### config.mk
export PLATFORM = ihp-sg13g2
export DESIGN_NAME = grid_state_engine
export DESIGN_NICKNAME = d
export VERILOG_FILES = /design/src/rtl/grid_state_engine.sv
export SDC_FILE = /design/constraint.sdc
export NUM_CORES = 1
export LEC_CHECK = 0
export ABC_AREA = 1
export ABC_CLOCK_PERIOD_IN_PS = 3800
export BUFFER_PORTS_ARGS = -buffer_cell sg13g2_buf_2
export CORE_AREA = 30 30 281 284
export CTS_CLUSTER_DIAMETER = 120
export DETAILED_ROUTE_END_ITERATION = 8
export DIE_AREA = 0 0 311 314
export SYNTH_ARGS = -nofsm -noshare
export SYNTH_HDL_FRONTEND = slang
export SYNTH_SLANG_ARGS = --single-unit
### constraint.sdc
create_clock -name clk -period 3.8 [get_ports clk]
set_clock_uncertainty 0.15 [all_clocks]
set_input_delay 0.38 -clock clk [delete_from_list [all_inputs] [get_ports clk]]
set_output_delay 0.38 -clock clk [all_outputs]
set_load 0.05 [all_outputs]
### src/rtl/grid_state_engine.sv
`default_nettype none
// ============================================================================
// Module   : grid_state_engine
// Purpose  : Gravity-drop connect-N board engine. Holds a ROWS x COLS board,
//            a one-hot column cursor and the player to move, drops pieces into
//            the lowest free row and detects WIN_LEN-in-line wins
//            (horizontal, vertical, both diagonals) or a full-board draw.
// Ports    : clk, rst (async, active low)
//            put / right / left / new_game : single-cycle command pulses
//            panel[r][c]  : 00 empty, 01 A, 10 B, 11 winning cell
//            play         : one-hot cursor column
//            turn         : 0 = A to move, 1 = B to move
//            invalid_move : one-cycle pulse on put into a full column
//            win_a/win_b/draw : sticky result flags
//            busy         : high while a drop is being placed or checked
// Revision : 1.0 - initial release
// ============================================================================
module grid_state_engine #(
    parameter int ROWS    = 6,
    parameter int COLS    = 7,
    parameter int WIN_LEN = 4
) (
    input  logic            clk,
    input  logic            rst,
    input  logic            put,
    input  logic            right,
    input  logic            left,
    input  logic            new_game,
    output logic [1:0]      panel [0:ROWS-1][0:COLS-1],
    output logic [COLS-1:0] play,
    output logic            turn,
    output logic            invalid_move,
    output logic            win_a,
    output logic            win_b,
    output logic            draw,
    output logic            busy
);
    localparam int CW = $clog2(COLS);

    typedef enum logic [1:0] {
        ST_PLAY  = 2'd0,
        ST_DROP  = 2'd1,
        ST_CHECK = 2'd2,
        ST_OVER  = 2'd3
    } state_t;

    state_t          state_q, state_d;
    logic [1:0]      board_q [0:ROWS-1][0:COLS-1];
    logic [1:0]      board_d [0:ROWS-1][0:COLS-1];
    logic [COLS-1:0] play_q, play_d;
    logic [CW-1:0]   col_q, col_d;
    logic            player_q, player_d;
    logic            turn_q, turn_d;
    logic            invalid_q, invalid_d;
    logic            win_a_q, win_a_d;
    logic            win_b_q, win_b_d;
    logic            draw_q, draw_d;
    logic            busy_q, busy_d;

    logic [CW-1:0]   cur_col;
    logic [1:0]      player_code;
    logic            top_full;
    logic            win_any;
    logic            hit;
    logic            placed;
    logic            win_mask [0:ROWS-1][0:COLS-1];

    assign player_code = player_q ? 2'b10 : 2'b01;

    // Binary index of the one-hot cursor.
    always_comb begin
        cur_col = '0;
        for (int c = 0; c < COLS; c++) begin
            if (play_q[c]) cur_col = CW'(c);
        end
    end

    // With gravity, a full top row means a full board.
    always_comb begin
        top_full = 1'b1;
        for (int c = 0; c < COLS; c++) begin
            if (board_q[0][c] == 2'b00) top_full = 1'b0;
        end
    end

    // Window scan for the latched player. Origins are bounded so that every
    // window lies fully on the board; nothing wraps across an edge.
    always_comb begin
        win_any  = 1'b0;
        hit      = 1'b0;
        win_mask = '{default: 1'b0};
        // horizontal
        for (int r = 0; r < ROWS; r++) begin
            for (int c = 0; c <= COLS - WIN_LEN; c++) begin
                hit = 1'b1;
                for (int k = 0; k < WIN_LEN; k++)
                    if (board_q[r][c+k] != player_code) hit = 1'b0;
                if (hit) begin
                    win_any = 1'b1;
                    for (int k = 0; k < WIN_LEN; k++) win_mask[r][c+k] = 1'b1;
                end
            end
        end
        // vertical
        for (int r = 0; r <= ROWS - WIN_LEN; r++) begin
            for (int c = 0; c < COLS; c++) begin
                hit = 1'b1;
                for (int k = 0; k < WIN_LEN; k++)
                    if (board_q[r+k][c] != player_code) hit = 1'b0;
                if (hit) begin
                    win_any = 1'b1;
                    for (int k = 0; k < WIN_LEN; k++) win_mask[r+k][c] = 1'b1;
                end
            end
        end
        // down-right
        for (int r = 0; r <= ROWS - WIN_LEN; r++) begin
            for (int c = 0; c <= COLS - WIN_LEN; c++) begin
                hit = 1'b1;
                for (int k = 0; k < WIN_LEN; k++)
                    if (board_q[r+k][c+k] != player_code) hit = 1'b0;
                if (hit) begin
                    win_any = 1'b1;
                    for (int k = 0; k < WIN_LEN; k++) win_mask[r+k][c+k] = 1'b1;
                end
            end
        end
        // up-right
        for (int r = WIN_LEN - 1; r < ROWS; r++) begin
            for (int c = 0; c <= COLS - WIN_LEN; c++) begin
                hit = 1'b1;
                for (int k = 0; k < WIN_LEN; k++)
                    if (board_q[r-k][c+k] != player_code) hit = 1'b0;
                if (hit) begin
                    win_any = 1'b1;
                    for (int k = 0; k < WIN_LEN; k++) win_mask[r-k][c+k] = 1'b1;
                end
            end
        end
    end

    // Next-state logic.
    always_comb begin
        state_d   = state_q;
        board_d   = board_q;
        play_d    = play_q;
        col_d     = col_q;
        player_d  = player_q;
        turn_d    = turn_q;
        invalid_d = 1'b0;
        win_a_d   = win_a_q;
        win_b_d   = win_b_q;
        draw_d    = draw_q;
        placed    = 1'b0;

        if (new_game) begin
            // Overrides everything, including a drop in flight.
            state_d = ST_PLAY;
            board_d = '{default: 2'b00};
            play_d  = COLS'(1);
            turn_d  = 1'b0;
            win_a_d = 1'b0;
            win_b_d = 1'b0;
            draw_d  = 1'b0;
        end else begin
            case (state_q)
                ST_PLAY: begin
                    if (put) begin
                        if (board_q[0][cur_col] != 2'b00) begin
                            invalid_d = 1'b1;
                        end else begin
                            col_d    = cur_col;
                            player_d = turn_q;
                            state_d  = ST_DROP;
                        end
                    end else if (right) begin
                        play_d = {play_q[COLS-2:0], play_q[COLS-1]};
                    end else if (left) begin
                        play_d = {play_q[0], play_q[COLS-1:1]};
                    end
                end
                ST_DROP: begin
                    // Scan upward from the bottom; the first empty cell is the landing spot.
                    for (int r = ROWS - 1; r >= 0; r--) begin
                        if (!placed && board_q[r][col_q] == 2'b00) begin
                            board_d[r][col_q] = player_code;
                            placed            = 1'b1;
                        end
                    end
                    state_d = ST_CHECK;
                end
                ST_CHECK: begin
                    if (win_any) begin
                        if (player_q) win_b_d = 1'b1;
                        else          win_a_d = 1'b1;
                        for (int r = 0; r < ROWS; r++)
                            for (int c = 0; c < COLS; c++)
                                if (win_mask[r][c]) board_d[r][c] = 2'b11;
                        state_d = ST_OVER;
                    end else if (top_full) begin
                        draw_d  = 1'b1;
                        state_d = ST_OVER;
                    end else begin
                        turn_d  = ~turn_q;
                        state_d = ST_PLAY;
                    end
                end
                ST_OVER: begin
                end
                default: state_d = ST_PLAY;
            endcase
        end

        busy_d = (state_d == ST_DROP) || (state_d == ST_CHECK);
    end

    always_ff @(posedge clk or negedge rst) begin
        if (!rst) begin
            state_q   <= ST_PLAY;
            board_q   <= '{default: 2'b00};
            play_q    <= COLS'(1);
            col_q     <= '0;
            player_q  <= 1'b0;
            turn_q    <= 1'b0;
            invalid_q <= 1'b0;
            win_a_q   <= 1'b0;
            win_b_q   <= 1'b0;
            draw_q    <= 1'b0;
            busy_q    <= 1'b0;
        end else begin
            state_q   <= state_d;
            board_q   <= board_d;
            play_q    <= play_d;
            col_q     <= col_d;
            player_q  <= player_d;
            turn_q    <= turn_d;
            invalid_q <= invalid_d;
            win_a_q   <= win_a_d;
            win_b_q   <= win_b_d;
            draw_q    <= draw_d;
            busy_q    <= busy_d;
        end
    end

    assign panel        = board_q;
    assign play         = play_q;
    assign turn         = turn_q;
    assign invalid_move = invalid_q;
    assign win_a        = win_a_q;
    assign win_b        = win_b_q;
    assign draw         = draw_q;
    assign busy         = busy_q;

endmodule
`default_nettype wire

### ihp-sg13g2_excerpts/config.mk
# From ihp-sg13g2/config.mk (excerpt)
# The design's config.mk overrides what is set with ?=.
export DONT_USE_CELLS += \
sg13g2_lgcp_1 \
sg13g2_sighold \
sg13g2_slgcp_1 \
sg13g2_dfrbp_2
export CORE_MARGIN ?= 17.5
export PLACE_DENSITY ?= 0.65
export MIN_ROUTING_LAYER    ?= Metal2
export MAX_ROUTING_LAYER    ?= Metal5
### ihp-sg13g2_excerpts/tech.lef
# From ihp-sg13g2/lef/sg13g2_tech.lef (excerpt)
LAYER Metal2
  TYPE ROUTING ;
  DIRECTION VERTICAL ;
  PITCH 0.48 ;
  WIDTH 0.20 ;
END Metal2
LAYER Metal3
  TYPE ROUTING ;
  DIRECTION HORIZONTAL ;
  PITCH 0.42 ;
  WIDTH 0.20 ;
END Metal3
LAYER Metal4
  TYPE ROUTING ;
  DIRECTION VERTICAL ;
  PITCH 0.48 ;
  WIDTH 0.20 ;
END Metal4
LAYER Metal5
  TYPE ROUTING ;
  DIRECTION HORIZONTAL ;
  PITCH 0.42 ;
  WIDTH 0.20 ;
END Metal5
# From ihp-sg13g2/lef/sg13g2_stdcell.lef (excerpt)
SITE CoreSite
  CLASS CORE ;
  SIZE 0.48 BY 3.78 ;
END CoreSite
### ihp-sg13g2_excerpts/setRC.tcl
# From ihp-sg13g2/setRC.tcl (excerpt)
# Resistance in kohm and capacitance in pF, per um of wire. Final timing uses extracted values instead.
set_layer_rc -layer Metal2 -resistance 2.53519E-03 -capacitance 1.69121E-04
set_layer_rc -layer Metal3 -resistance 1.54329E-03 -capacitance 1.82832E-04
set_layer_rc -layer Metal4 -resistance 6.31424E-04 -capacitance 1.66454E-04
set_layer_rc -layer Metal5 -resistance 6.84051E-04 -capacitance 8.57431E-05
set_wire_rc -signal -resistance 2.07259E-03 -capacitance 1.73072E-04
set_wire_rc -clock -resistance 2.48603E-03 -capacitance 1.44812E-04
### ihp-sg13g2_excerpts/cells.lib
/* An excerpt, not the whole library; the values are those that the flow read. It holds, for a
   selection of cell families, the type with the most total area after synthesis of the first run.
   Some cells of the worst setup path after layout of the first run are included. Some of that
   path's arcs have their delay table, with only the index points near the path's slews and loads.
   The other tables are samples, cut to their first index points. Other cells, attributes and tables
   are omitted. */
/* ihp-sg13g2/lib/sg13g2_stdcell_typ_1p20V_25C.lib */
library (sg13g2_stdcell_typ_1p20V_25C) {
  delay_model : table_lookup;
  capacitive_load_unit (1,pf);
  leakage_power_unit : "1pW";
  time_unit : "1ns";
  voltage_unit : "1V";
  nom_temperature : 25;
  nom_voltage : 1.2;
  operating_conditions (sg13g2_stdcell_typ_1p20V_25C) {
    process : 1;
    temperature : 25;
    voltage : 1.2;
  }
  power_lut_template (POWER_7x7ds1) {
    variable_1 : input_transition_time;
    variable_2 : total_output_net_capacitance;
  }
  lu_table_template (TIMING_DELAY_7x7ds1) {
    variable_1 : input_net_transition;
    variable_2 : total_output_net_capacitance;
  }
  power_lut_template (passive_POWER_7x1ds1) {
    variable_1 : input_transition_time;
  }
  cell (sg13g2_buf_1) {
    area : 7.2576;
    pin (X) {
      direction : "output";
      function : "A";
      max_capacitance : 0.3;
      timing () {
        related_pin : "A";
        timing_sense : positive_unate;
        timing_type : combinational;
        cell_fall (TIMING_DELAY_7x7ds1) {
          index_1 ("0.0966, 0.174, 0.3294, 0.6408, 1.263");
          index_2 ("0.0234, 0.039, 0.0648, 0.108");
          values ( \
            "0.142136, 0.177085, 0.234525, 0.330515", \
            "0.163464, 0.198522, 0.256115, 0.352066", \
            "0.194589, 0.229552, 0.287209, 0.383192", \
            "0.237272, 0.27227, 0.32979, 0.425438", \
            "0.292907, 0.329177, 0.387075, 0.482603" \
          );
        }
      }
    }
    pin (A) {
      direction : "input";
      capacitance : 0.00226339;
    }
  }
  cell (sg13g2_dfrbpq_1) {
    area : 48.9888;
    cell_leakage_power : 510.516;
    pin (Q) {
      direction : "output";
      function : "IQ";
      max_capacitance : 0.3;
      timing () {
        related_pin : "CLK";
        timing_sense : non_unate;
        timing_type : rising_edge;
        cell_fall (TIMING_DELAY_7x7ds1) {
          index_1 ("0.0186, 0.0966");
          index_2 ("0.039, 0.0648");
          values ( \
            "0.243731, 0.300859", \
            "0.281603, 0.338701" \
          );
        }
      }
    }
    pin (CLK) {
      direction : "input";
      capacitance : 0.00276968;
      internal_power () {
        rise_power (passive_POWER_7x1ds1) {
          index_1 ("0.0186, 0.0966, 0.174");
          values ( \
            "0.0110468, 0.0106605, 0.0106869" \
          );
        }
      }
    }
    pin (D) {
      direction : "input";
      capacitance : 0.00141962;
    }
    pin (RESET_B) {
      direction : "input";
      capacitance : 0.00508666;
    }
    ff (IQ,IQN) {
      clear : "RESET_B'";
      clocked_on : "CLK";
      next_state : "D";
    }
  }
  cell (sg13g2_inv_1) {
    area : 5.4432;
    cell_leakage_power : 63.0032;
    pin (Y) {
      direction : "output";
      function : "!(A)";
      max_capacitance : 0.3;
      timing () {
        related_pin : "A";
        timing_sense : negative_unate;
        timing_type : combinational;
        cell_fall (TIMING_DELAY_7x7ds1) {
          index_1 ("0.0966, 0.174");
          index_2 ("0.001, 0.0234, 0.039");
          values ( \
            "0.0396842, 0.11785, 0.155482", \
            "0.0504068, 0.151895, 0.196172" \
          );
        }
      }
    }
    pin (A) {
      direction : "input";
      capacitance : 0.00286745;
    }
  }
  cell (sg13g2_nand2_1) {
    area : 7.2576;
    cell_leakage_power : 81.2456;
    pin (Y) {
      direction : "output";
      function : "!(A*B)";
      max_capacitance : 0.3;
      timing () {
        related_pin : "A";
        timing_sense : negative_unate;
        timing_type : combinational;
        cell_fall (TIMING_DELAY_7x7ds1) {
          index_1 ("0.0186, 0.0966, 0.174");
          index_2 ("0.001, 0.0234, 0.039");
          values ( \
            "0.0301493, 0.124142, 0.187883", \
            "0.0529312, 0.165599, 0.230177", \
            "0.0657727, 0.201198, 0.27019" \
          );
        }
      }
      timing () {
        related_pin : "B";
        timing_sense : negative_unate;
        timing_type : combinational;
        cell_rise (TIMING_DELAY_7x7ds1) {
          index_1 ("0.174, 0.3294, 0.6408");
          index_2 ("0.001, 0.0234");
          values ( \
            "0.0659379, 0.1681", \
            "0.0840519, 0.222351", \
            "0.106256, 0.301444" \
          );
        }
      }
      internal_power () {
        related_pin : "B";
        rise_power (POWER_7x7ds1) {
          index_1 ("0.0186, 0.0966, 0.174");
          index_2 ("0.001, 0.0234");
          values ( \
            "0.00191815, 0.00206323", \
            "0.00176814, 0.00192937", \
            "0.00188254, 0.00186873" \
          );
        }
      }
    }
    pin (A) {
      direction : "input";
      capacitance : 0.00288593;
    }
    pin (B) {
      direction : "input";
      capacitance : 0.00297812;
    }
  }
  cell (sg13g2_nor2_1) {
    area : 7.2576;
    cell_leakage_power : 82.9235;
    pin (Y) {
      direction : "output";
      function : "!(A+B)";
      max_capacitance : 0.3;
      timing () {
        related_pin : "A";
        timing_sense : negative_unate;
        timing_type : combinational;
        cell_rise (TIMING_DELAY_7x7ds1) {
          index_1 ("0.0186, 0.0966, 0.174");
          index_2 ("0.001, 0.0234");
          values ( \
            "0.0419479, 0.172917", \
            "0.0656106, 0.20404", \
            "0.078468, 0.231196" \
          );
        }
      }
    }
    pin (A) {
      direction : "input";
      capacitance : 0.00304068;
    }
    pin (B) {
      direction : "input";
      capacitance : 0.00291906;
    }
  }
  cell (sg13g2_o21ai_1) {
    area : 9.072;
    cell_leakage_power : 126.64;
    pin (Y) {
      direction : "output";
      function : "!((A1+A2)*B1)";
      max_capacitance : 0.3;
    }
    pin (A1) {
      direction : "input";
      capacitance : 0.00337155;
    }
    pin (A2) {
      direction : "input";
      capacitance : 0.0033406;
    }
    pin (B1) {
      direction : "input";
      capacitance : 0.00320963;
    }
  }
}
* The excerpt's cells in the synthesized netlist of the first run *
cells by type
  library cell      number  total area (um^2)
  dfrbpq_1          103     5045.8
  nand2_1           246     1785.4
  nor2_1            121     878.2
  o21ai_1           96      870.9
  inv_1             153     832.8
  buf_1             35      254.0
  other types (26)  563     5929.0
  all cells         1317    15596.2

* Cell delays on the worst setup path of the routed design of the first run *
Extracted parasitics: loads include the wires, and delays are computed at the effective capacitance, not at the whole load.

start of the path
  path kind = register to register
  clock arrival at the launching flip-flop = 0.3013 ns

arc by arc
  library cell  pins      transitions   input wire delay (ns)  input slew (ns)  fanout  output load (pF)  arc delay (ns)  arrival at the output (ns)
  dfrbpq_1      CLK -> Q  rise -> fall  0.0000                 0.0300           8       0.0624            0.3004          0.6017
  buf_1         A -> X    fall -> fall  0.0004                 0.1952           5       0.0362            0.1957          0.7979
  buf_1         A -> X    fall -> fall  0.0012                 0.1186           7       0.0409            0.1864          0.9855
  nand3_1       B -> Y    fall -> rise  0.0016                 0.1320           1       0.0076            0.0900          1.0770
  nand2_1       B -> Y    rise -> fall  0.0001                 0.0662           4       0.0408            0.2215          1.2986
  nand2_1       B -> Y    fall -> rise  0.0012                 0.2355           1       0.0043            0.0905          1.3903
  nor2_1        A -> Y    rise -> fall  0.0000                 0.0679           3       0.0261            0.1122          1.5025
  nor2_1        A -> Y    fall -> rise  0.0004                 0.0941           2       0.0126            0.1365          1.6394
  nand2_1       A -> Y    rise -> fall  0.0001                 0.1225           1       0.0104            0.1076          1.7472
  nor2_1        B -> Y    fall -> rise  0.0002                 0.0847           1       0.0039            0.0733          1.8206
  nand2b_1      B -> Y    rise -> fall  0.0000                 0.0615           1       0.0034            0.0614          1.8820
  nor2_1        B -> Y    fall -> rise  0.0000                 0.0378           2       0.0100            0.0955          1.9776
  inv_1         A -> Y    rise -> fall  0.0001                 0.0995           1       0.0055            0.0559          2.0336
  nor2_1        B -> Y    fall -> rise  0.0001                 0.0370           3       0.0212            0.1627          2.1964
  nand3_1       B -> Y    rise -> fall  0.0007                 0.1886           8       0.0936            0.6794          2.8764
  buf_1         A -> X    fall -> fall  0.0053                 0.7884           8       0.0386            0.2845          3.1662
  nand4_1       A -> Y    fall -> rise  0.0004                 0.1314           2       0.0110            0.0990          3.2656
  nand2_1       A -> Y    rise -> fall  0.0002                 0.0793           1       0.0103            0.0928          3.3586
  nand2_2       B -> Y    fall -> rise  0.0001                 0.0781           1       0.0054            0.0507          3.4094

at the end point
  arrival = 3.4095 ns
  data required time = 3.8444 ns
  setup slack = 0.4349 ns

==> results of run 1 <==
cell usage after synthesis (all sizes together):
library cell	count
nand2	333
nand3	166
inv	160
nor2	127
dfrbpq	103
o21ai	96
a21oi	76
nor3	66
buf	63
nand4	46
nand3b	19
nor2b	14
nor4	14
nand2b	12
a22oi	11
a221oi	3
mux2	3
and2	2
or2	2
a21o	1
through the flow:
step	cell area [sq um]	cells	worst slack [ns]	util, %
after detailed placement	16180	1421	0.5149	25.49
after CTS	16970	1447	0.4854	26.75
after floorplan	15600	1317	1.905	-
after global routing	16970	1447	0.2717	26.75
after global placement	16180	1421	0.6067	25.49
final	16970	1447	0.4349	26.75
power by group:
part           internal [mW]  switching [mW]
sequential              1.69           0.126
combinational          0.338            1.00
clock                  0.639           0.333
total                   2.67            1.46
registers in the layout, summed over array words and instances, names as in the netlist:
name,flops
busy,1
turn,1
play,7
panel,84
col_q,3
win_b,1
win_a,1
draw,1
invalid_move,1
player_q,1
state_q,2
final cells by class:
class / instances / area (sq um)
clock buffer: 17 / 749.3
clock inverter: 9 / 48.99
fill: 4511 / 46480
inverter: 160 / 894.5
multi-input combinational: 991 / 8836
sequential: 103 / 5046
timing repair buffer: 167 / 1399
metal layers:
metal	vias to the layer above	wire, um
Metal1	4695	-
Metal2	4701	23660
Metal3	711	22420
Metal4	62	5425
Metal5	-	590
layout by cell type (no fill, tap or decap), drive strengths merged, types with 12 or more instances in the layout:
cell | Yosys | layout
nor3 | 66 | 66
dfrbpq | 103 | 103
o21ai | 96 | 96
nand2 | 333 | 333
nor2 | 127 | 127
nand3 | 166 | 166
nor4 | 14 | 14
a21oi | 76 | 76
buf | 63 | 184
nand3b | 19 | 19
nand4 | 46 | 46
nor2b | 14 | 14
inv | 160 | 169
nand2b | 12 | 12
logic make-up (layout without fill, tap and decap cells):
| group | count (synthesis) | in the layout |
|---|---|---|
| buffers and inverters | 223 | 353 |
| AO/OA/AOI/OAI | 187 | 187 |
| multiplexers | 3 | 3 |
| AND/OR/NAND/NOR | 801 | 801 |
| flip-flops | 103 | 103 |
worst min-delay path by stage:
stage,endpoint,slack [ns],cells past startpoint
floorplan,play[1]$_DFFE_PN0P_,0.20,3
global placement,turn$_DFFE_PN0P_,0.14,2
detailed placement,draw$_DFFE_PN0P_,0.15,2
CTS,panel[42]$_DFFE_PN0P_,0.14,1
global route,panel[70]$_DFFE_PN0P_,0.13,1
finish,panel[70]$_DFFE_PN0P_,0.16,1
==> key figures, run 1 <==
Setup path
  – FF-to-FF Start: player_q$_DFFE_PN0P_
  – Setup crit end kind: register
  – CP startpoint: player_q$_DFFE_PN0P_
  – Worst r2r dst: panel[11]$_DFFE_PN0P_
  – Worst r2r path cells: 18
  – Crit path max-delay family: simple AND/OR/NAND/NOR gates
  – Critical path fanouts, max: 8
  – Most frequent CP cell: nor2_1
  – Crit start category: register
  – WP data required: 3.84 ns
  – Worst setup endpoint: panel[11]$_DFFE_PN0P_
  – Worst path cell trace: buf_1 -> buf_1 -> nand3_1 -> nand2_1 -> nand2_1 -> nor2_1 -> nor2_1 -> nand2_1 -> nor2_1 -> nand2b_1 -> nor2_1 -> inv_1 -> nor2_1 -> nand3_1 -> buf_1 -> nand4_1 -> nand2_1 -> nand2_2
  – Worst Path Arrival: between 3 and 4 ns
  – Slowest CP cell: nand3_1
  – R2R Setup Slk: 0.43 ns
  – WP depth: 18
  – Max incr delay on CP: between 0.6 and 0.7 ns
  – Critical Setup Path Class: reg -> reg
  – WP buf/inv: 4

Synthesis
  – Avg Cell Area, Syn: 11.84 sq um
  – Synth warn: 1
  – Distinct cells, synth: 32
  – Compound-cell area share of the yosys netlist: 11.17%
  – Synth top area share: 32.35%
  – Seq/Total Area, Yosys: 32.35%
  – Largest family of logic cells by synthesized area: simple AND/OR/NAND/NOR gates
  – Gate Count Post-Synth: 1317
  – Xor and xnor area share after synthesis: 0%
  – Register bit total from synthesis: 103
  – Mux contribution to synthesized area: less than 1%
  – Yosys top cell by area: dfrbpq_1
  – Synthesized net count: roughly 1300
  – Netlist Area Pre-Place: 0.01560 sq mm
  – Synth top area cells: dfrbpq_1 (32%), nand2_1 (11%), nand3_1 (9.7%)
  – Simple-gate portion of the synthesized area: 45.14%

Clock tree
  – TritonCTS Buffers: 17
  – Cts repair resizes: 0
  – Post CTS Setup Buffer Count: 0
  – Clock Tree Buf Depth: 2
  – CTS tree: done
  – Clock Tree Root: buf_8
  – CTS clk-pin slew, worst paths: 0.03 ns
  – Htree depth: 4
  – Latest clock arrival within the worst-skew pair: 0.31 ns
  – CTS Hold Bufs: 0
  – Clk sinks: 103

Job
  – Max-cap violations: 0

Cells and area
  – Nets@finish: 1446
  – Fraction of layout cells with a size suffix above 1: between 15 and 20%
  – Diode count: 0
  – Area Growth Syn to Fin: 8.830%

Global routing
  – First-pass GRT wire length: 74540 um
  – GR Layer Usage Metal3: a little over a tenth
  – Pin count of the biggest net entering global routing: 17
  – GR Util Metal2: 16.52%
  – Initial antenna violation count: 0
  – Metal4 Use GR: 0.9365%
  – GRT Overall Usage: 6.849%
  – Congestion Overflow GR: 0
  – Vias in the first global route: 9448
  – GR peak layer: Metal2

Place
  – Dpl hpwl: 43060 um
  – GPL Wtd Cong: 0.6798
  – # port buffers: 102

STA
  – Worst-margin pin slew: a little under 0.8 ns
  – Pins Over Slew Limit: 0
  – Final hold vios: 0
  – Max-fanout violation count: 1
  – Fin Hold WS: about 0.16 ns
  – RSZ-0062 raised after global routing: no
  – Tmin final: 3.365 ns
  – Relative slew slack: 68.56%
  – Fin crit share: 88.55%
  – Final Setup Violations: 0
  – Fmax: 0.2972 GHz
  – Post-route setup TNS: 0 ns

Detailed routing
  – Post-route DRC: 0
  – Total number of vias: 10169
  – Routed Wire Length: 52100 um
  – Via density per instance: 7.028
  – DR iter-0 viols: 1031
  – First-pass iteration count of the detailed router: 5
  – Remaining antenna violation count after routing: 0
  – Wire per inst: 36.01 um

Floorplan
  – FP Rows: 67
  – Height of the die: 314 um
  – I/O Pins: roughly 100
  – Die width: 311 um
  – Initial cell density of the core: 24.58%
  – Die footprint: 0.09765 sq mm
  – Core footprint: 0.06346 sq mm
  – Tap cells: 0

Run status
  – Failing checks: fanout limit
  – Status: complete, but fails checks

Power
  – Peak VDD IR: around 12 mV
  – Pwr dens: 243.4 mW/mm^2
  – Pleak: slightly below 3000 nW
  – Power consumption: 4.132 mW

Min path
  – Hold Crit Class: in -> async
Power figures use the tool's default switching activity.
==> run 2: changes to the inputs <==
GPL_TIMING_DRIVEN = 0   (was default)
==> run 2 against run 1 <==
Against the previous run:
- the run still ends with fanout limit unresolved
- non-clock buffer count is 49 higher
- combinational power is 9% higher
- maximum frequency shrank 6.4%
- largest power group unchanged
- highest routed layer unchanged
==> key figures, run 2 (same netlist as run 1, synthesis figures left out) <==
Floorplan
  – Initial cell density of the core: 24.58% (unchanged)
  – FP Rows: 67 (unchanged)
  – Die footprint: 0.09765 sq mm (unchanged)
  – Core footprint: 0.06346 sq mm (unchanged)
  – I/O Pins: 103 (unchanged)
  – Height of the die: 314 um (unchanged)
  – Die width: 311 um (unchanged)
  – Tap cells: 0 (unchanged)

Cells and area
  – Post-Layout Inst Area: 0.01769 sq mm (+4.2%)
  – Area Growth Syn to Fin: 13.44%
  – Leading cell type in the layout, fill and taps excluded: nand2_1
  – Fraction of layout cells with a size suffix above 1: 17.65% (+1.3 points)
  – Max reg flops: 84 (unchanged)
  – Diode count: 0 (unchanged)
  – Layout Cells excl Fill: 1496 (+3.4%)
  – Nets@finish: 1495 (+3.4%)
  – Most frequent cells in the layout: nand2_1 (246), nand3_1 (166), inv_1 (162)
  – End-of-flow core utilization: 27.88% (+1.1 points)

STA
  – Fin Hold WS: 0.04469 ns (-0.1108 ns)
  – Worst-margin pin slew: 0.6068 ns (-0.1816 ns)
  – Final Setup Violations: 0 (unchanged)
  – RSZ-0062 raised after global routing: no
  – Relative slew slack: 75.80% (+7.2 points)
  – Pins Over Slew Limit: 0 (unchanged)
  – Final hold vios: 0 (unchanged)
  – Tmin final: 3.595 ns (+0.2298 ns)
  – Fmax: 0.2782 GHz (-6.4%)
  – Final setup margin: 0.2051 ns (-0.2298 ns)
  – Max-fanout violation count: 1 (unchanged)
  – Post-route setup TNS: 0 ns (unchanged)
  – Fin crit share: 94.60% (+6.0 points)

Power
  – Pleak: 2933 nW (-0.74%)
  – Int Power: 2.728 mW (+2.3%)
  – Sw Share: 35.68% (+0.31 points)
  – P_sw: 1.515 mW (+3.7%)
  – Sequential Power Share: 42.4% (-1.6 points)
  – Comb power frac: 34.5% (+2.0 points)
  – Pwr dens: 240.0 mW/mm^2 (-1.4%)
  – Peak VDD IR: 5.651 mV (-52%)
  – Clock power share: 23.2% (-0.4 points)
  – Power consumption: 4.246 mW (+2.8%)

Detailed routing
  – DR iter-0 viols: 1129 (+9.5%)
  – Total number of vias: 10294 (+1.2%)
  – Remaining antenna violation count after routing: 0 (unchanged)
  – Wl on Metal2: 24220 um (+2.3%)
  – Metal4 WL post-DR: 6706 um (+24%)
  – First-pass iteration count of the detailed router: 5 (unchanged)
  – Routed Wire Length: 56540 um (+8.5%)
  – Post-route DRC: 0 (unchanged)
  – Wire per inst: 37.79 um (+5.0%)
  – Via density per instance: 6.881 (-2.1%)
  – Detail Route Metal3 WL: 24220 um (+8.0%)

Place
  – Dpl hpwl: 47080 um (+9.3%)
  – Cells after DPL: 1470 (+3.4%)
  – # port buffers: 100 (-2.0%)
  – GPL Wtd Cong: 0.6580 (-3.2%)
  – Cell area after placement: 0.01689 sq mm (+4.4%)
  – Setup Slack @ Placement: -0.04444 ns (-0.5594 ns)

Clock tree
  – CTS Hold Bufs: 0 (unchanged)
  – Clock Tree Root: buf_8
  – CTS tree: done
  – CTS clk-pin slew, worst paths: 0.03 ns (about the same)
  – TritonCTS Buffers: 17 (unchanged)
  – Clock Tree Buf Depth: 2 (unchanged)
  – Htree depth: 4 (unchanged)
  – Latest clock arrival within the worst-skew pair: 0.32 ns (about the same)
  – Post CTS Setup Buffer Count: 0 (unchanged)
  – Clk sinks: 103 (unchanged)

Setup path
  – Critical Setup Path Class: reg -> reg
  – Setup crit end kind: register
  – Critical path fanouts, max: 8 (unchanged)
  – WP data required: 3.85 ns (about the same)
  – Worst Path Arrival: 3.65 ns (+0.24 ns)
  – Crit start category: register

Global routing
  – First-pass GRT wire length: 79570 um (+6.8%)
  – GRT Overall Usage: 7.462% (+0.61 points)
  – Vias in the first global route: 9797 (+3.7%)
  – Congestion Overflow GR: 0 (unchanged)
  – Initial antenna violation count: 0 (unchanged)
  – Pin count of the biggest net entering global routing: 17 (unchanged)

Job
  – Max-cap violations: 0 (unchanged)

Run status
  – Status: complete, but fails checks
  – Failing checks: fanout limit

Min path
  – Hold Crit Class: in -> reg
-- run 2: cell count changes in the layout (fill, tap and decap cells not counted) --
cell    delta
buf_1     +21
buf_16     +3
buf_2      +6
buf_4      +8
buf_8     +11
-- run 2: power groups by stage --
| stage | Combinational, mW | Clock, mW | Sequential, mW |
|---|---|---|---|
| 2_1_floorplan | 0.719 | 0 | 2.00 |
| 3_3_place_gp | 1.40 | 0 | 1.81 |
| 3_5_place_dp | 1.44 | 0 | 1.82 |
| 4_1_cts | 1.45 | 0.998 | 1.80 |
| 5_1_grt | 1.57 | 1.04 | 1.82 |
| 6_report | 1.46 | 0.985 | 1.80 |
-- run 2: worst paths after layout --
check                           slack, ns                    end  cells after the start                 start
worst max-delay path                 0.21   panel[6]$_DFFE_PN0P_                     22  player_q$_DFFE_PN0P_
worst min-delay path                 0.04       draw$_DFFE_PN0P_                      2              new_game
worst max register to register       0.21   panel[6]$_DFFE_PN0P_                     22  player_q$_DFFE_PN0P_
worst min register to register       0.14      win_a$_DFFE_PN0P_                      2     win_a$_DFFE_PN0P_
max in group asynchronous            2.39  panel[63]$_DFFE_PN0P_                      5                   rst
min in group asynchronous            0.27  panel[83]$_DFFE_PN0P_                      2                   rst
-- run 2: per-layer routing --
metal | share of wire [%] | global-route usage [%]
Metal2 | 43 | 17.22
Metal3 | 43 | 11.70
Metal4 | 12 | 1.177
Metal5 | 2.5 | 0.4137
-- run 2: final cells by class --
cell class | count | area, sq um
multi-input cells | 991 | 8836
fillers | 4435 | 45760
inverters | 160 | 894.5
plain buffers | 63 | 820.1
clock inverters | 9 | 48.99
flip-flops and latches | 103 | 5046
repair buffers | 153 | 1297
clock buffers | 17 | 749.3
-- run 2: repair_timing --
| item | 4_1_cts | 5_1_grt |
|---|---|---|
| endpoints found under the hold margin | 0 | 0 |
| endpoints found under the setup margin | 41 | 54 |
| gates cloned | 0 | 0 |
| resized for setup | 1 | 2 |
-- run 2: worst max-delay path: stages (launching register included) --
cell      delay [ns]
dfrbpq_1        0.21
buf_16          0.10
buf_16          0.07
buf_1           0.26
buf_16          0.16
buf_1           0.24
buf_8           0.15
buf_2           0.19
nand3_1         0.14
nand2_2         0.09
inv_2           0.07
a21oi_1         0.17
or2_1           0.17
nand2b_1        0.08
nor2_1          0.09
nand3_1         0.09
buf_8           0.10
buf_2           0.20
buf_8           0.14
buf_1           0.25
nand4_1         0.23
nand2_1         0.08
nand2_2         0.05
==> run 3: changes to the inputs <==
ABC_AREA = 0   (was 1)
CORE_AREA = 18 18 268 271   (was 30 30 281 284)
DIE_AREA = 0 0 286 289   (was 0 0 311 314)
RECOVER_POWER = 100   (was default)
==> run 3 against run 2 <==
Against the previous run:
- critical endpoint is now panel[51]$_DFFE_PN0P_
- the run still ends with fanout limit unresolved
- die area shrank 15%
- worst setup slack lost 0.028 ns
- core utilization shrank 0.10 points
==> key figures, run 3 <==
Run status
  – Status: complete, but fails checks
  – Failing checks: fanout limit

Detailed routing
  – First-pass iteration count of the detailed router: 5 (unchanged)
  – Total number of vias: 10173 (-1.2%)
  – Remaining antenna violation count after routing: 0 (unchanged)
  – Post-route DRC: 0 (unchanged)
  – Wire per inst: 41.24 um (+9.1%)
  – Routed Wire Length: 56120 um (-0.74%)
  – DR iter-0 viols: 1037 (-8.1%)
  – Via density per instance: 7.475 (+8.6%)

Power
  – Peak VDD IR: 4.307 mV (-24%)
  – Pleak: 2870 nW (-2.1%)
  – Pwr dens: 276.1 mW/mm^2 (+15%)
  – Power consumption: 4.776 mW (+12%)

Cells and area
  – Post-Layout Inst Area: 0.01730 sq mm (-2.2%)
  – Leading cell type in the layout, fill and taps excluded: buf_1
  – Layout Cells excl Fill: 1361 (-9.0%)
  – Most frequent cells in the layout: buf_1 (206), nor2_1 (128), dfrbpq_1 (103)
  – Fraction of layout cells with a size suffix above 1: 4.115% (-14 points)
  – Max reg flops: 84 (unchanged)
  – Area Growth Syn to Fin: 12.24%
  – Diode count: 0 (unchanged)
  – Nets@finish: 1360 (-9.0%)
  – End-of-flow core utilization: 27.78% (-0.10 points)

Place
  – GPL Wtd Cong: 0.6290 (-4.4%)
  – Dpl hpwl: 47240 um (+0.34%)
  – Cells after DPL: 1335 (-9.2%)
  – # port buffers: 102 (+2.0%)
  – Cell area after placement: 0.01677 sq mm (-0.73%)
  – Setup Slack @ Placement: -0.06678 ns (-0.02234 ns)

Synthesis
  – Main flop type after synthesis: dfrbpq_1
  – Yosys top cell by area: dfrbpq_1
  – Seq/Total Area, Yosys: 32.74% (+0.39 points)
  – Synth top cells by count: nor2_1 (128), dfrbpq_1 (103), a21oi_1 (87)
  – Register bit total from synthesis: 103 (unchanged)
  – Synth top area cells: dfrbpq_1 (33%), nor2_1 (6.0%), mux2_1 (5.9%)
  – Synth warn: 1 (unchanged)
  – Gate Count Post-Synth: 1174 (-11%)
  – Avg Cell Area, Syn: 13.13 sq um (+11%)
  – Most numerous cell in the Yosys netlist: nor2_1
  – Synthesized net count: 1180 (-11%)
  – Synth top area share: 32.74% (+0.39 points)
  – Netlist Area Pre-Place: 0.01541 sq mm (-1.2%)
  – Distinct cells, synth: 35 (+9.4%)

Global routing
  – Congestion Overflow GR: 0 (unchanged)
  – Pin count of the biggest net entering global routing: 17 (unchanged)
  – Initial antenna violation count: 0 (unchanged)
  – Vias in the first global route: 9681 (-1.2%)
  – First-pass GRT wire length: 78660 um (-1.1%)
  – GRT Overall Usage: 8.723% (+1.3 points)

STA
  – Pins Over Slew Limit: 0 (unchanged)
  – Tmin final: 3.623 ns (+0.02803 ns)
  – Max-fanout violation count: 1 (unchanged)
  – RSZ-0062 raised after global routing: no
  – Final Setup Violations: 0 (unchanged)
  – Final setup margin: 0.1770 ns (-0.02803 ns)
  – Fmax: 0.2760 GHz (-0.77%)
  – Fin crit share: 95.34% (+0.74 points)
  – Relative slew slack: 73.19% (-2.6 points)
  – Worst-margin pin slew: 0.6723 ns (+0.06545 ns)
  – Post-route setup TNS: 0 ns (unchanged)
  – Fin Hold WS: 0.1109 ns (+0.06619 ns)
  – Final hold vios: 0 (unchanged)

Job
  – Max-cap violations: 0 (unchanged)

Floorplan
  – I/O Pins: 103 (unchanged)
  – Die footprint: 0.08265 sq mm (-15%)
  – FP Rows: 66 (-1.5%)
  – Initial cell density of the core: 24.75% (+0.17 points)
  – Die width: 286 um (-8.0%)
  – Core footprint: 0.06227 sq mm (-1.9%)
  – Height of the die: 289 um (-8.0%)
  – Tap cells: 0 (unchanged)

Clock tree
  – Latest clock arrival within the worst-skew pair: 0.31 ns (about the same)
  – Post CTS Setup Buffer Count: 0 (unchanged)
  – Clk sinks: 103 (unchanged)
  – Clock Tree Buf Depth: 2 (unchanged)
  – TritonCTS Buffers: 17 (unchanged)
  – Clock Tree Root: buf_8
  – Htree depth: 4 (unchanged)
  – CTS clk-pin slew, worst paths: 0.03 ns (about the same)
  – CTS tree: done
  – CTS Hold Bufs: 0 (unchanged)

Setup path
  – Crit start category: register
  – WP data required: 3.82 ns (-0.03 ns)
  – FF-to-FF Start: player_q$_DFFE_PN0P_
  – Worst r2r dst: panel[51]$_DFFE_PN0P_
  – Critical Setup Path Class: reg -> reg
  – Worst Path Arrival: 3.64 ns (about the same)
  – Setup crit end kind: register
  – Worst r2r path cells: 18 (-18%)
  – R2R Setup Slk: 0.18 ns (-0.03 ns)
  – Critical path fanouts, max: 8 (unchanged)

Min path
  – Hold Crit Class: in -> reg
  – Worst Hold Depth: 2 (unchanged)
  – Beginning of the worst hold path: put
  – Worst Hold Endpoint: invalid_move$_DFF_PN0_
run 3: changes by cell type in the layout (fill, tap and decap cells not counted), moves of 62 or more:
cell,before,now
nand2_2,87,1
buf_1,85,206
nand3_1,166,68
nand2_1,246,72
inv_1,162,85
buf_2,109,19
nand2b_1,11,73
run 3: how the worst max path moves through the flow:
stage	startpoint	endpoint	depth (start not counted)
2_1_floorplan	panel[64]$_DFFE_PN0P_	panel[60]$_DFFE_PN0P_	11
3_3_place_gp	player_q$_DFFE_PN0P_	panel[36]$_DFFE_PN0P_	12
3_5_place_dp	player_q$_DFFE_PN0P_	panel[64]$_DFFE_PN0P_	19
4_1_cts	player_q$_DFFE_PN0P_	panel[64]$_DFFE_PN0P_	19
5_1_grt	player_q$_DFFE_PN0P_	panel[78]$_DFFE_PN0P_	19
6_report	player_q$_DFFE_PN0P_	panel[51]$_DFFE_PN0P_	18
run 3: where the power goes:
group / internal (mW) / switching (mW)
logic: 0.597 / 1.30
registers: 1.73 / 0.161
clock network: 0.639 / 0.339
total: 2.97 / 1.80
run 3: kinds of logic (layout without fill, tap and decap cells):
group	Yosys count	after routing	synth area share, %
flip-flops	103	103	32.74
AND/OR/NAND/NOR	593	593	34.52
buffers and inverters	154	341	8.230
AO/OA/AOI/OAI	273	273	18.37
multiplexers	51	51	6.134
run 3: repair_timing:
| action | CTS | global route |
|---|---|---|
| cloned | 0 | 0 |
| gates resized for setup | 1 | 2 |
| setup endpoints to repair | 8 | 8 |
run 3: worst max-delay path, stage by stage (launching register included):
cell      delay [ns]
dfrbpq_1        0.31
buf_16          0.14
buf_2           0.19
buf_1           0.15
buf_1           0.27
buf_8           0.16
buf_1           0.27
nand3_1         0.13
a21oi_1         0.23
o21ai_1         0.24
nand3_1         0.11
nor4_1          0.06
nand4_1         0.05
buf_4           0.12
buf_1           0.22
nand2_2         0.17
buf_2           0.14
buf_1           0.18
a221oi_1        0.18
run 3: area by class of cell:
class	instances	area (sq um)
multi-input cells	917	9068
fillers	4334	44970
clock buffers	17	749.3
inverters	77	431.8
repair buffers	161	1179
clock inverters	9	48.99
flip-flops and latches	103	5046
plain buffers	77	774.7
run 3: metal layers:
metal | GRT usage [%] | routed length [um] | up-vias
Metal5 | 0.4058 | 1163 | -
Metal2 | 18.07 | 21850 | 4672
Metal3 | 15.36 | 26570 | 841
Metal1 | - | - | 4551
Metal4 | 1.316 | 6545 | 109
